**config.mk**
```make
export PLATFORM = ihp-sg13g2
export DESIGN_NAME = fifo_fill_sched
export DESIGN_NICKNAME = d
export VERILOG_FILES = /design/src/rtl/fifo_fill_sched.sv
export SDC_FILE = /design/constraint.sdc
export NUM_CORES = 1
export LEC_CHECK = 0
export BUFFER_PORTS_ARGS = -buffer_cell sg13g2_buf_2
export CORE_MARGIN = 24
export CORE_UTILIZATION = 56
export CTS_CLUSTER_DIAMETER = 100
export CTS_CLUSTER_SIZE = 7
export DETAILED_ROUTE_END_ITERATION = 16
export PLACE_DENSITY = 0.82
export SLEW_MARGIN = 20
export SYNTH_ARGS = -nofsm -noshare
export SYNTH_HDL_FRONTEND = slang
export SYNTH_SLANG_ARGS = --single-unit
export TNS_END_PERCENT = 1
```
**constraint.sdc**
```tcl
create_clock -name clk -period 1.7 [get_ports clk]
set_input_delay 0.34 -clock clk [delete_from_list [all_inputs] [get_ports clk]]
set_output_delay 0.34 -clock clk [all_outputs]
set_load 0.005 [all_outputs]
```
**src/rtl/fifo_fill_sched.sv**
```systemverilog
// Fill sequencer: fetches NUM_ROWS words over Avalon-MM and unpacks each into the per-row FIFO, MSB byte first.
// Optional feature: define FILL_CHECKSUM_EN to build the running byte checksum (otherwise checksum is tied to 0).
module fifo_fill_sched #(
    parameter int                    DATA_WIDTH     = 8,
    parameter int                    BYTES_PER_WORD = 8,
    parameter int                    NUM_ROWS       = 9,
    parameter int                    ADDR_WIDTH     = 32,
    parameter logic [ADDR_WIDTH-1:0] BASE_ADDR      = '0
) (
    input  logic                                 clk,
    input  logic                                 rst_n,
    input  logic                                 start,
    output logic [ADDR_WIDTH-1:0]                address,
    output logic                                 read,
    input  logic                                 waitrequest,
    input  logic [DATA_WIDTH*BYTES_PER_WORD-1:0] readdata,
    input  logic                                 readdatavalid,
    output logic [NUM_ROWS-1:0]                  fifo_wren,
    output logic [DATA_WIDTH-1:0]                fifo_wdata,
    input  logic [NUM_ROWS-1:0]                  fifo_full,
    output logic                                 busy,
    output logic                                 done,
    output logic [15:0]                          checksum
);
    localparam int WORD_W = DATA_WIDTH * BYTES_PER_WORD;
    localparam int ROW_W  = $clog2(NUM_ROWS);
    localparam int BYTE_W = $clog2(BYTES_PER_WORD);
    localparam logic [ROW_W-1:0]  LAST_ROW  = ROW_W'(NUM_ROWS - 1);
    localparam logic [BYTE_W-1:0] LAST_BYTE = BYTE_W'(BYTES_PER_WORD - 1);

    typedef enum logic [2:0] {S_IDLE, S_REQ, S_WAIT, S_UNPACK, S_DONE} state_t;

    function automatic logic [DATA_WIDTH-1:0] pick_byte(input logic [WORD_W-1:0] w,
                                                        input logic [BYTE_W-1:0] k);
        pick_byte = w[(BYTES_PER_WORD - 1 - int'(k)) * DATA_WIDTH +: DATA_WIDTH];
    endfunction

    state_t                  state_q, state_d;
    logic [ROW_W-1:0]        row_q, row_d;
    logic [BYTE_W-1:0]       byte_q, byte_d;
    logic [WORD_W-1:0]       data_q, data_d;
    logic                    read_q, read_d;
    logic [ADDR_WIDTH-1:0]   address_q, address_d;
    logic [NUM_ROWS-1:0]     wren_q, wren_d;
    logic [DATA_WIDTH-1:0]   wdata_q, wdata_d;
    logic                    busy_q, busy_d;
    logic                    done_q, done_d;
`ifdef FILL_CHECKSUM_EN
    logic [15:0]             csum_q, csum_d;
`endif

    logic [NUM_ROWS-1:0] row_onehot;
    logic                full_row;

    assign row_onehot = NUM_ROWS'(1) << row_q;
    assign full_row   = |(fifo_full & row_onehot);

    always_comb begin
        state_d   = state_q;
        row_d     = row_q;
        byte_d    = byte_q;
        data_d    = data_q;
        read_d    = read_q;
        address_d = address_q;
        wren_d    = wren_q;
        wdata_d   = wdata_q;
        busy_d    = busy_q;
        done_d    = done_q;
`ifdef FILL_CHECKSUM_EN
        csum_d    = csum_q;
`endif
        unique case (state_q)
            S_IDLE, S_DONE: begin
                if (start) begin
                    state_d   = S_REQ;
                    row_d     = '0;
                    read_d    = 1'b1;
                    address_d = BASE_ADDR;
                    busy_d    = 1'b1;
                    done_d    = 1'b0;
`ifdef FILL_CHECKSUM_EN
                    csum_d    = '0;
`endif
                end
            end
            S_REQ: begin
                if (!waitrequest) begin
                    state_d = S_WAIT;
                    read_d  = 1'b0;
                end
            end
            S_WAIT: begin
                if (readdatavalid) begin
                    state_d = S_UNPACK;
                    data_d  = readdata;
                    byte_d  = '0;
                    wdata_d = pick_byte(readdata, '0);
                    wren_d  = full_row ? '0 : row_onehot;
                end
            end
            S_UNPACK: begin
                wren_d = '0;
                // wren_q high means byte_q is being pushed in the current cycle
                if (|wren_q) begin
`ifdef FILL_CHECKSUM_EN
                    csum_d = csum_q + 16'(wdata_q);
`endif
                    if (byte_q == LAST_BYTE) begin
                        if (row_q == LAST_ROW) begin
                            state_d = S_DONE;
                            busy_d  = 1'b0;
                            done_d  = 1'b1;
                        end else begin
                            state_d   = S_REQ;
                            row_d     = row_q + 1'b1;
                            read_d    = 1'b1;
                            address_d = BASE_ADDR + ADDR_WIDTH'(row_q) + ADDR_WIDTH'(1);
                        end
                    end else begin
                        byte_d = byte_q + 1'b1;
                        if (!full_row) begin
                            wren_d  = row_onehot;
                            wdata_d = pick_byte(data_q, byte_q + 1'b1);
                        end
                    end
                end else if (!full_row) begin
                    wren_d  = row_onehot;
                    wdata_d = pick_byte(data_q, byte_q);
                end
            end
            default: state_d = S_IDLE;
        endcase
    end

    always_ff @(posedge clk or negedge rst_n) begin
        if (!rst_n) begin
            state_q   <= S_IDLE;
            row_q     <= '0;
            byte_q    <= '0;
            data_q    <= '0;
            read_q    <= 1'b0;
            address_q <= '0;
            wren_q    <= '0;
            wdata_q   <= '0;
            busy_q    <= 1'b0;
            done_q    <= 1'b0;
`ifdef FILL_CHECKSUM_EN
            csum_q    <= '0;
`endif
        end else begin
            state_q   <= state_d;
            row_q     <= row_d;
            byte_q    <= byte_d;
            data_q    <= data_d;
            read_q    <= read_d;
            address_q <= address_d;
            wren_q    <= wren_d;
            wdata_q   <= wdata_d;
            busy_q    <= busy_d;
            done_q    <= done_d;
`ifdef FILL_CHECKSUM_EN
            csum_q    <= csum_d;
`endif
        end
    end

    assign address    = address_q;
    assign read       = read_q;
    assign fifo_wren  = wren_q;
    assign fifo_wdata = wdata_q;
    assign busy       = busy_q;
    assign done       = done_q;
`ifdef FILL_CHECKSUM_EN
    assign checksum   = csum_q;
`else
    assign checksum   = '0;
`endif

endmodule
```
Yosys cells after proc, flatten, opt, wreduce, memory -nomap -nowiden
Cells that the tools add are included.
{"block": "op_classes", "n_reduce_logical": 15, "order_cmp": 0, "mux": 47, "add_sub_neg": 5, "n_mul": 0, "bitwise_logic": 1, "eq_ne": 17, "shift": 3, "div_mod_pow": 0}
{"cell": "$mux 32", "n": 4}
{"cell": "$shiftx 64x7->8", "n": 2}
{"cell": "$pmux 32 s2", "n": 1}
{"cell": "$mux 8", "n": 5}
{"cell": "$mux 9", "n": 4}
{"cell": "$mux 3", "n": 9}
{"cell": "$reduce_and 5->1", "n": 4}
{"cell": "$pmux 9 s2", "n": 1}
{"cell": "$reduce_or 9->1", "n": 2}
{"cell": "$mux 4", "n": 4}
{"cell": "$ne 2x2->1 const B", "n": 8}
{"cell": "$pmux 8 s2", "n": 1}
{"cell": "$mux 1", "n": 12}
{"cell": "$pmux 3 s4", "n": 1}
{"cell": "$and 9x9->9", "n": 1}
{"cell": "$ne 3x3->1 const B", "n": 3}
{"cell": "$shl 1x4->9 const A", "n": 1}
{"cell": "$pmux 4 s2", "n": 1}
{"cell": "$sub 3x3->4 const A", "n": 2}
{"cell": "$eq 3x2->1 const B", "n": 2}
{"cell": "$eq 3x3->1 const B", "n": 2}
{"cell": "$pmux 3 s2", "n": 1}
{"cell": "$reduce_and 6->1", "n": 1}
{"cell": "$add 4x1->5 const B", "n": 1}
{"cell": "other kinds (12)", "n": 15}
{"block": "word_totals", "rom_bits": 0, "register_bits": 126, "ram_bits": 0, "output_inout_bits": 68, "input_bits": 78, "mem_count": 0, "latchBits": 0, "word_cells": 98}

Logic depth before layout (Yosys ltp)
Gate-level depths: netlist (run 1).
{"block": "logic_depth", "ltp_word": 7, "mapped_depth": 10, "mapped_depth_nobuf": 6}

Least setup slack after synthesis (run 1)
Ideal clock, no wire load.
{"block": "synth_timing", "kind": "reg-to-reg", "from": "reg wren_q[6] (netlist: fifo_wren[6])", "to": "reg wdata_q[5] (netlist: fifo_wdata[5])", "path_slack_ps": 403, "t_arrival_ps": 1167, "setup_time_ps": 129, "n_path_buf": 3, "stages_incl_launch_ff": 10, "required_ps": 1571, "period_less_slack_ps": 1297, "path_cell_list": "dfrbpq_1 > nor4_2 > buf_8 > nand3_1 > buf_4 > buf_8 > mux2_1 > nor4_2 > o21ai_1 > o21ai_1"}
{"block": "synth_via", "elab_chain_cells": 3, "word_cells_on_any_way": 6, "cone_classes": "eq/ne (2); mux (2); reduce/logical (2)"}
{"item": "start, declared", "line": "44", "text": "logic [NUM_ROWS-1:0] wren_q, wren_d;"}
{"item": "start signal, assigned", "line": "157", "text": "wren_q <= wren_d;"}
{"item": "$reduce_or 9->1 *", "line": "104", "text": "if (|wren_q) begin"}
{"item": "$ne 3x3->1 (no source line) / $mux 8 (equally long branches)"}
{"item": "$reduce_and 5->1 (no source line) / $pmux 8 s2 (equally long branches)"}
{"item": "end signal, assigned", "line": "158", "text": "wdata_q <= wdata_d;"}
{"item": "end, declared", "line": "45", "text": "logic [DATA_WIDTH-1:0] wdata_q, wdata_d;"}
Mark *: on every way between the ends. The rest lies on a longest branch, timed or not.
A chain may end at the register's enable or synchronous reset.

Final worst setup path (run 1)
{"block": "layout_timing", "from": "reg wren_q[3] (netlist: fifo_wren[3])", "to": "reg wdata_q[4] (netlist: fifo_wdata[4])"}
The elaborated chain is that of the path after synthesis.

==> out/metrics.csv, run 1 <==
stage,metric,value,unit
die,area of the die,34300,sq um
clock_tree,Num CTS Buffers,17,
run,# Max-Cap Violations,0,
route,WL/cell,29.6,um
placement,placer congestion estimate,0.555,
run_status,run status,finished with violations,
global_route,first-pass GRT wire length,35.7,mm
sta,Fmax,0.618,GHz
die,I/O pins,146,
sta,max-fanout violation count,1,
global_route,"Remaining Overflow, GRT",0,
pwr,Clock power frac,11.6,%
pwr,VDD IR max,13900,uV
clock_tree,Clock Sinks,95,
synth,Syn Area/Cell,16.2,sq um
sta,skew final,0.00308,ns
sta,Final setup viols,0,
synth,Ys Warns,1,
global_route,vias in the first global route,5223,
placement,Place WS,0.0517,ns
pwr,Comb power frac,42.7,%
route,DRT Pass-1 Iters,5,
sta,post-route setup slack,0.0823,ns
worst_setup_path,critical path's most frequent cell,o21ai_1,
die,Tapcell Cnt,0,
route,Post-route DRC,0,
sta,fin. max-slew vios,0,
synth,sequential area share after synthesis,44.1,%
die,die width,185,um
finish,Antenna diodes,0,
run_status,failing checks,fanout limit,
synth,Mapped Area,10600,sq um
synth,Syn Inst Count,650,
clock_tree,TritonCTS clock tree,built,
pwr,Design Power,10900,uW
placement,DP Cell Count,779,
route,DRC marker count from the first detailed-route iteration,441,
finish,"commonest non-fill, non-tap cell in the layout",buf_2,
finish,most frequent cells in the layout,"110 x buf_2, 95 x dfrbpq_1, 94 x o21ai_1",
sta,Max transition margin,85.6,%
worst_setup_path,WP data arrival,1.81,ns
global_route,largest net degree at the start of global routing,17,
die,Die H,185,um
pwr,Int Pwr,7300,uW
pwr,Pwr Density,908,nW/um^2
sta,Least-Margin Pin Slew,0.361,ns
placement,hpwl dp,19.5,mm
worst_setup_path,worst path bufs/invs,3,
clock_tree,"Reg clk slew, reported paths",0.04,ns
pwr,Sw Pwr,3570,uW
die,number of cell rows,35,
clock_tree,Clock Tree Root,buf_4,
global_route,GRT Total Usage,9.22,%
sta,clock period minus worst slack,1.62,ns
worst_setup_path,Critical Path Max Stage Delay,0.24,ns
route,detailed-route wire length,23.7,mm
clock_tree,Clock Latency Late Sink,0.33,ns
route,Vias/cell,6.62,
pwr,Flop pwr share,45.7,%
worst_setup_path,startpoint types,flip-flop,
worst_setup_path,Crit Path Class,flip-flop to flip-flop,
worst_setup_path,CP Cell Sequence,nor4_2 > and3_2 > buf_8 > buf_2 > buf_1 > nor2_1 > o21ai_1 > nand3_1 > o21ai_1,
worst_setup_path,Worst EP required,1.90,ns
worst_setup_path,Worst setup EP type,flip-flop,
die,CORE AREA,18100,sq um
finish,Syn-to-layout area delta,13.6,%
placement,# port buffers,102,
worst_setup_path,top cell family by delay on the critical path,simple AND/OR/NAND/NOR gates,
hold_path,Hold Crit Class,input port to flip-flop,
route,routed via count,5313,
sta,final count of hold timing violations,0,
placement,Placement Cell Area,11600,sq um
worst_setup_path,Crit Path Max Fanout,8,
synth,Seq cells post-synth,95,
synth,count of different cell masters after synthesis,31,
pwr,Static Leakage,0.462,uW
route,DRT antenna net count,0,
sta,crit share post-route,95.2,%
finish,share of layout cells above drive strength 1,17.5,%
die,Starting Density,58.3,%
worst_setup_path,CP max stage cell,and3_2,
finish,Nets,881,
pwr,Switching Fraction,32.9,%
clock_tree,H-tree Lvls,4,
finish,Final Cell Area,12000,sq um
global_route,initial antenna violation count,0,
finish,"non-filler cells, final",802,
clock_tree,Max Root-Sink Buffers,2,
synth_stat cells, drive strengths merged:
cell     n  share of area (%)
a21o     2               0.24
o21ai   94                8.1
a22oi   24                2.5
or4      1               0.14
mux2    89                 15
dfrbpq  95                 44
nand3   20                1.7
nor2    46                3.2
nand2b  20                1.7
nor3    36                3.2
and2     4               0.34
a21oi   20                1.7
or2      3               0.26
nand4    9               0.93
buf     97                8.3
and3     2               0.24
nand2   31                2.2
nor2b   26                2.3
tielo    1              0.069
nor4    12                1.8
mux4     1               0.36
inv      9               0.46
or3      8               0.96
per-stage QoR:
stage                     TNS [ns]  utilization (%)  hold WS [ns]
after floorplan                  0                -         0.270
after global placement           0             63.8         0.275
after detailed placement         0             63.8         0.281
after CTS                        0             66.0         0.169
after global routing      -0.00907             66.2         0.156
final                            0             66.2         0.187
what timing repair did:
action / CTS / global route
resized for setup: 0 / 1
setup endpoints to repair: 0 / 5
setup buffers: 0 / 5
hold buffers: 0 / 0
cell type report:
| cell class | instances | area, sq um |
|---|---|---|
| clock buffers | 17 | 392 |
| clock inverters | 1 | 5.44 |
| fillers | 857 | 6110 |
| inverters | 9 | 49.0 |
| multi-input cells | 448 | 4970 |
| flip-flops and latches | 95 | 4650 |
| tie cells | 43 | 312 |
| repair buffers | 189 | 1600 |
sequential cells by signal, indices dropped and copies added (netlist names):
name and count:
data_q 64, fifo_wren 9, fifo_wdata 8, byte_q 3
row_q 3, state_q 3, address 2, busy 1
done 1, read 1
final timing paths:
check	from	endpoint	slack, ns	cells after the start
worst max-delay path	fifo_wren[3]	fifo_wdata[4]	0.08	9
worst min-delay path	start	done	0.19	2
worst max register to register	fifo_wren[3]	fifo_wdata[4]	0.08	9
worst min register to register	done	done	0.29	2
max in group asynchronous	rst_n	data_q[22]	0.95	3
min in group asynchronous	rst_n	busy	0.24	1
metal layers:
layer   up-vias  wire (um)  global-route usage, %
Metal1     2583          -                      -
Metal2     2454      12000                   23.7
Metal3      272      10000                   13.8
Metal4        4       1630                  0.541
Metal5        -         27                      0
kinds of logic after synthesis:
family / share of synthesized area (%)
buffers and inverters: 8.72
AO/OA/AOI/OAI: 12.5
AND/OR/NAND/NOR: 18.9
flip-flops: 44.1
other: 0.0688
multiplexers: 15.7
power by group through the flow:
stage	logic [uW]	clock network (uW)	registers [uW]
2_1_floorplan	3680	0	4760
3_3_place_gp	4300	0	4960
3_5_place_dp	4490	0	5000
4_1_cts	4520	1280	4970
5_1_grt	5060	1350	5070
6_report	4640	1270	4970
Power figures use the tool's default switching activity.
==> run 2, diff against run 1 <==
--- a/config.mk
+++ b/config.mk
@@ -5,13 +5,14 @@
 export SDC_FILE = /design/constraint.sdc
 export NUM_CORES = 1
 export LEC_CHECK = 0
+export ABC_AREA = 1
 export BUFFER_PORTS_ARGS = -buffer_cell sg13g2_buf_2
 export CORE_MARGIN = 24
-export CORE_UTILIZATION = 56
+export CORE_UTILIZATION = 54
 export CTS_CLUSTER_DIAMETER = 100
 export CTS_CLUSTER_SIZE = 7
 export DETAILED_ROUTE_END_ITERATION = 16
-export PLACE_DENSITY = 0.82
+export PLACE_DENSITY = 0.81
 export SLEW_MARGIN = 20
 export SYNTH_ARGS = -nofsm -noshare
 export SYNTH_HDL_FRONTEND = slang
==> out/metrics.csv, run 2 <==
stage,metric,value,unit
sta,clock period minus worst slack,1.57,ns
route,DRT Pass-1 Iters,4,
pwr,Pwr Density,884,nW/um^2
worst_setup_path,Worst EP required,1.91,ns
placement,hpwl dp,17.2,mm
synth,xor/xnor share of the synthesized area,0.461,%
sta,Max transition margin,86.9,%
clock_tree,"Reg clk slew, reported paths",0.04,ns
hold_path,Hold Crit Class,input port to flip-flop,
global_route,largest net degree at the start of global routing,17,
worst_setup_path,Worst R2R End,fifo_wdata[2],
synth,Mapped Area,9450,sq um
worst_setup_path,CP Cell Sequence,nor2_2 > nand2_2 > nor2b_2 > nand2_2 > nand2_2 > nand2_2 > buf_4 > buf_1 > nand2b_1 > nand3_1 > nand3_1 > nand3_1 > a21oi_1,
hold_path,hold path startpoint,readdata[31],
synth,commonest cells in the netlist,"95 x dfrbpq_1, 86 x nand3_1, 75 x nor2_1",
synth,count of different cell masters after synthesis,32,
sta,Fmax,0.638,GHz
worst_setup_path,Worst setup EP type,flip-flop,
global_route,first-pass GRT wire length,31.5,mm
sta,Least-Margin Pin Slew,0.328,ns
die,number of cell rows,34,
route,WL/cell,26.2,um
synth,largest cells by area after synthesis,"dfrbpq_1 49%, nand3_1 8.3%, nor2_1 5.8%, a21oi_1 5.4%, buf_1 4.3%",
global_route,vias in the first global route,4582,
clock_tree,Clock Latency Late Sink,0.34,ns
finish,Syn-to-layout area delta,15.1,%
finish,most frequent cells in the layout,"104 x buf_2, 95 x dfrbpq_1, 86 x nand3_1",
worst_setup_path,critical path's most frequent cell,nand2_2,
worst_setup_path,flop2flop setup slack,0.13,ns
global_route,"Remaining Overflow, GRT",0,
placement,placer congestion estimate,0.561,
run,# Max-Cap Violations,0,
finish,max reg flops,64,
die,I/O pins,146,
die,die width,180,um
finish,Nets,867,
sta,crit share post-route,92.2,%
die,Starting Density,55.7,%
finish,"commonest non-fill, non-tap cell in the layout",buf_2,
synth,combinational family with the most area after synthesis,simple AND/OR/NAND/NOR gates,
synth,Syn Inst Count,629,
global_route,initial antenna violation count,0,
worst_setup_path,Worst Reg-to-Reg Cells,13,
sta,final count of hold timing violations,0,
worst_setup_path,worst path bufs/invs,2,
sta,fin. max-slew vios,0,
route,DRC marker count from the first detailed-route iteration,224,
die,CORE AREA,17000,sq um
finish,Final Util,64.1,%
sta,RSZ-0062 raised after global routing,true,
route,Metal2 wire length,11.8,mm
worst_setup_path,CP max stage cell,dfrbpq_1,
placement,Place WS,0.0654,ns
synth,most common cell in the netlist,dfrbpq_1,
route,WL Metal3,8.41,mm
sta,post-route setup slack,0.132,ns
clock_tree,H-tree Lvls,4,
route,DRT antenna net count,0,
route,Metal4 WL,420,um
worst_setup_path,Critical Path Max Stage Delay,0.20,ns
synth,top cell type's share of synthesized area,49.3,%
run_status,failing checks,fanout limit,
synth,mux contribution to synthesized area,3.84,%
route,Vias/cell,5.63,
synth,simple-gate share of the synthesized area,25.5,%
synth,sequential area share after synthesis,49.3,%
placement,# port buffers,102,
hold_path,Worst Hold Path EP,data_q[31],
worst_setup_path,startpoint types,flip-flop,
finish,fillers,863,
pwr,VDD IR max,10200,uV
die,Die H,180,um
route,Post-route DRC,0,
synth,Syn Area/Cell,15.0,sq um
synth,Seq cells post-synth,95,
worst_setup_path,Worst R2R Start,fifo_wren[7],
clock_tree,TritonCTS clock tree,built,
die,Tapcell Cnt,0,
clock_tree,Post-CTS Hold Fix Bufs,0,
clock_tree,Clock Sinks,95,
clock_tree,Max Root-Sink Buffers,2,
clock_tree,Num CTS Buffers,17,
synth,compound-gate portion of the synthesized area,8.47,%
sta,max-fanout violation count,1,
route,detailed-route wire length,20.6,mm
synth,"area leader, netlist",dfrbpq_1,
worst_setup_path,WP data arrival,1.78,ns
finish,Antenna diodes,0,
run_status,run status,finished with violations,
synth,"Top FF cell, synth",dfrbpq_1,
worst_setup_path,top cell family by delay on the critical path,simple AND/OR/NAND/NOR gates,
route,routed via count,4434,
pwr,Static Leakage,0.446,uW
global_route,GRT Total Usage,8.44,%
synth,Ys Warns,1,
clock_tree,Clock Tree Root,buf_4,
hold_path,Hold Path Stages,3,
finish,Biggest register,data_q,
sta,skew final,0.00545,ns
worst_setup_path,Crit. Startpoint,fifo_wren[7],
sta,Final setup viols,0,
finish,share of layout cells above drive strength 1,21.3,%
worst_setup_path,Crit Path Class,flip-flop to flip-flop,
die,area of the die,32500,sq um
worst_setup_path,Crit Path Max Fanout,7,
[run 2: cell types whose count changed in the layout (fill, tap and decap cells not counted), moves of 33 or more]
cell / change
mux2_1: -69
nand3_1: +66
o21ai_1: -66
inv_1: +62
a21oi_1: +36
nor3_1: -33
[run 2: cell families (layout without fill, tap and decap cells)]
| kind of cell | after synthesis | in the layout |
|---|---|---|
| AO/OA/AOI/OAI | 87 | 87 |
| XOR/XNOR | 3 | 3 |
| buffers and inverters | 149 | 266 |
| flip-flops | 95 | 95 |
| multiplexers | 20 | 20 |
| other | 1 | 43 |
| AND/OR/NAND/NOR | 274 | 274 |
[run 2: area by class of cell]
cell class / instances / area, sq um / share of cell area, %
clock inverters: 1 / 5.44 / 0.0501
clock buffers: 17 / 392 / 3.61
multi-input cells: 384 / 3620 / 33.3
flip-flops and latches: 95 / 4650 / 42.8
inverters: 77 / 441 / 4.06
repair buffers: 171 / 1440 / 13.3
tie cells: 43 / 312 / 2.87
[run 2: stage by stage]
stage / hold WS (ns) / setup TNS (ns) / total power, uW / cells / cell area (sq um)
2_1_floorplan: 0.266 / 0 / 7590 / 671 / 9750
3_3_place_gp: 0.281 / 0 / 8160 / 768 / 10500
3_5_place_dp: 0.284 / 0 / 8300 / 768 / 10500
4_1_cts: 0.169 / 0 / 9560 / 786 / 10900
5_1_grt: 0.153 / -0.00209 / 10200 / 788 / 10900
6_report: 0.183 / 0 / 9610 / 788 / 10900
[run 2: power breakdown]
| part | internal, uW | switching [uW] | total [uW] |
|---|---|---|---|
| logic | 1540 | 2210 | 3750 |
| clock network | 711 | 531 | 1240 |
| registers | 4300 | 317 | 4610 |
| total | 6550 | 3060 | 9610 |
[run 2: how the worst max path moves through the flow]
| stage | end | slack (ns) | depth (start not counted) |
|---|---|---|---|
| finish | fifo_wdata[2] | 0.13 | 13 |
| global route | fifo_wdata[3] | -0.002 | 13 |
| CTS | fifo_wdata[3] | 0.05 | 10 |
| detailed placement | fifo_wdata[3] | 0.07 | 10 |
| global placement | fifo_wdata[2] | 0.14 | 10 |
| floorplan | fifo_wdata[5] | 0.46 | 12 |
[run 2: per-layer routing]
layer   vias to the layer above  track usage, %  share of wire, %
Metal3                       82            12.4                41
Metal5                        -               0                 0
Metal1                     2344               -                 -
Metal4                        0           0.149               2.0
Metal2                     2008            22.4                57
[run 2: repair_timing]
item	in CTS	in global routing
resized for setup	0	2
setup endpoints to repair	0	8
setup buffers	0	2
[run 2: worst reg2reg max path, stage delays in order, from the launching register on]
cell and delay [ns]:
dfrbpq_1 0.20, nor2_2 0.08, nand2_2 0.06, nor2b_2 0.11, nand2_2 0.15, nand2_2 0.07
nand2_2 0.10, buf_4 0.13, buf_1 0.11, nand2b_1 0.06, nand3_1 0.10, nand3_1 0.07
nand3_1 0.12, a21oi_1 0.10
==> run 3, diff against run 2 <==
--- a/config.mk
+++ b/config.mk
@@ -7,12 +7,14 @@
 export LEC_CHECK = 0
 export ABC_AREA = 1
 export BUFFER_PORTS_ARGS = -buffer_cell sg13g2_buf_2
+export CAP_MARGIN = 0
 export CORE_MARGIN = 24
-export CORE_UTILIZATION = 54
+export CORE_UTILIZATION = 28
 export CTS_CLUSTER_DIAMETER = 100
 export CTS_CLUSTER_SIZE = 7
 export DETAILED_ROUTE_END_ITERATION = 16
-export PLACE_DENSITY = 0.81
+export GPL_TIMING_DRIVEN = 0
+export PLACE_DENSITY = 0.46
 export SLEW_MARGIN = 20
 export SYNTH_ARGS = -nofsm -noshare
 export SYNTH_HDL_FRONTEND = slang
==> out/metrics.csv, run 3 (same netlist as run 2, synthesis figures left out) <==
stage,metric,value,unit
clock_tree,Clock Latency Late Sink,0.30,ns
finish,Sequential cell area,4660,sq um
finish,"non-filler cells, final",850,
route,WL Metal3,11.2,mm
finish,Nets,929,
placement,Placement Cell Area,11000,sq um
placement,hpwl dp,21.0,mm
placement,DP Cell Count,817,
die,Die H,232,um
die,area of the die,53700,sq um
finish,"commonest non-fill, non-tap cell in the layout",buf_2,
route,Metal2 wire length,13.7,mm
worst_setup_path,WP data arrival,1.77,ns
worst_setup_path,Worst EP required,1.87,ns
route,Post-route DRC,0,
pwr,Design Power,11600,uW
finish,most frequent cells in the layout,"108 x buf_2, 99 x buf_1, 89 x dfrbpq_1",
die,Tapcell Cnt,0,
global_route,GRT Total Usage,6.23,%
run,# Max-Cap Violations,0,
worst_setup_path,worst path bufs/invs,5,
route,Metal4 WL,332,um
sta,Max transition margin,88.0,%
clock_tree,H-tree Lvls,4,
pwr,VDD IR max,12200,uV
global_route,first-pass GRT wire length,36.9,mm
finish,Syn-to-layout area delta,27.8,%
clock_tree,Clock Tree Root,buf_8,
route,Vias/cell,5.44,
sta,clock period minus worst slack,1.59,ns
placement,# port buffers,102,
clock_tree,Num CTS Buffers,17,
clock_tree,Clock Sinks,95,
route,WL/cell,29.7,um
route,DRT Pass-1 Iters,4,
finish,Final Cell Area,12100,sq um
run_status,run status,finished with violations,
sta,skew final,0.00762,ns
worst_setup_path,Critical Path Max Stage Delay,0.19,ns
worst_setup_path,Crit Path Class,flip-flop to flip-flop,
die,CORE AREA,32600,sq um
sta,Fmax,0.627,GHz
route,DRT antenna net count,0,
die,number of cell rows,47,
sta,Final setup viols,0,
die,die width,232,um
placement,Place WS,-0.201,ns
finish,area occupied by multi-input gates,3620,sq um
worst_setup_path,CP Cell Sequence,nor2_2 > nand2_2 > nor2b_2 > nand2_2 > buf_8 > xnor2_1 > buf_8 > inv_4 > buf_8 > buf_4 > nand3_1 > nand3_1 > nand3_1 > a21oi_1,
placement,placer congestion estimate,0.536,
finish,Antenna diodes,0,
run_status,failing checks,fanout limit,
sta,max-fanout violation count,1,
global_route,"Remaining Overflow, GRT",0,
route,DRC marker count from the first detailed-route iteration,193,
worst_setup_path,startpoint types,flip-flop,
global_route,largest net degree at the start of global routing,17,
global_route,vias in the first global route,4972,
pwr,Static Leakage,1.35,uW
finish,Biggest register,data_q,
sta,final count of hold timing violations,0,
hold_path,Hold Crit Class,input port to flip-flop,
die,I/O pins,146,
sta,crit share post-route,93.8,%
pwr,Pwr Density,965,nW/um^2
route,routed via count,4626,
route,detailed-route wire length,25.2,mm
worst_setup_path,CP max stage cell,dfrbpq_2,
sta,post-route setup slack,0.106,ns
die,Starting Density,29.0,%
clock_tree,TritonCTS clock tree,built,
clock_tree,Max Root-Sink Buffers,2,
finish,max reg flops,64,
worst_setup_path,Worst setup EP type,flip-flop,
finish,share of layout cells above drive strength 1,24.0,%
clock_tree,"Reg clk slew, reported paths",0.03,ns
sta,fin. max-slew vios,0,
worst_setup_path,Crit Path Max Fanout,8,
finish,fillers,2130,
worst_setup_path,top cell family by delay on the critical path,simple AND/OR/NAND/NOR gates,
sta,RSZ-0062 raised after global routing,true,
global_route,initial antenna violation count,0,
sta,Least-Margin Pin Slew,0.302,ns
run 3: changes by cell type in the layout (fill, tap and decap cells not counted), sizes merged:
cell and change:
buf +62
run 3: metrics by stage:
step	hold slack, ns	TNS [ns]	utilization, %
after global placement	0.280	-8.03	32.8
after floorplan	0.266	0	-
final	0.217	0	37.1
after detailed placement	0.282	-2.26	33.8
after CTS	0.192	-0.00194	36.2
after global routing	0.194	-0.109	37.1
run 3: path summary, 6_finish.rpt:
check                              from       endpoint  slack, ns  cells after the start
setup / recovery           fifo_wren[7]  fifo_wdata[5]       0.11                     14
hold / removal             readdata[13]     data_q[13]       0.22                      3
setup reg to reg           fifo_wren[7]  fifo_wdata[5]       0.11                     14
hold reg to reg              data_q[13]     data_q[13]       0.29                      2
max in group asynchronous         rst_n     data_q[19]       0.51                      5
min in group asynchronous         rst_n  fifo_wdata[5]       0.57                      3
run 3: final cells by class:
class	instances	area share (%)
Tie cell	43	2.58
Buffer	72	6.12
Multi-Input combinational cell	384	30.0
Inverter	77	3.70
Clock inverter	1	0.0451
Sequential cell	95	38.6
Clock buffer	17	6.21
Timing Repair Buffer	161	12.7
run 3: report_power, final:
| part | total [uW] | switching (uW) | internal (uW) |
|---|---|---|---|
| Sequential | 4580 | 277 | 4310 |
| Combinational | 4950 | 2590 | 2360 |
| Clock | 2110 | 699 | 1410 |
| Total | 11600 | 3570 | 8080 |
run 3: worst reg2reg max path: stages, from the launching register on:
cell and delay [ns]:
dfrbpq_2 0.19, nor2_2 0.06, nand2_2 0.05, nor2b_2 0.09, nand2_2 0.10, buf_8 0.10, xnor2_1 0.11, buf_8 0.10
inv_4 0.05, buf_8 0.08, buf_4 0.11, nand3_1 0.11, nand3_1 0.07, nand3_1 0.15, a21oi_1 0.09
run 3: layer usage:
metal | part of all wire [%] | global-route usage, % | vias up
Metal1 | - | - | 2463
Metal2 | 54 | 15.4 | 2112
Metal3 | 44 | 10.1 | 51
Metal4 | 1.3 | 0 | 0
Metal5 | 0 | 0 | -
run 3: repair_timing:
| action | CTS | global route |
|---|---|---|
| setup endpoints to repair | 16 | 16 |
| resized for setup | 12 | 31 |
| pin swaps | 2 | 9 |
| hold buffers | 0 | 0 |
| setup buffers | 3 | 12 |
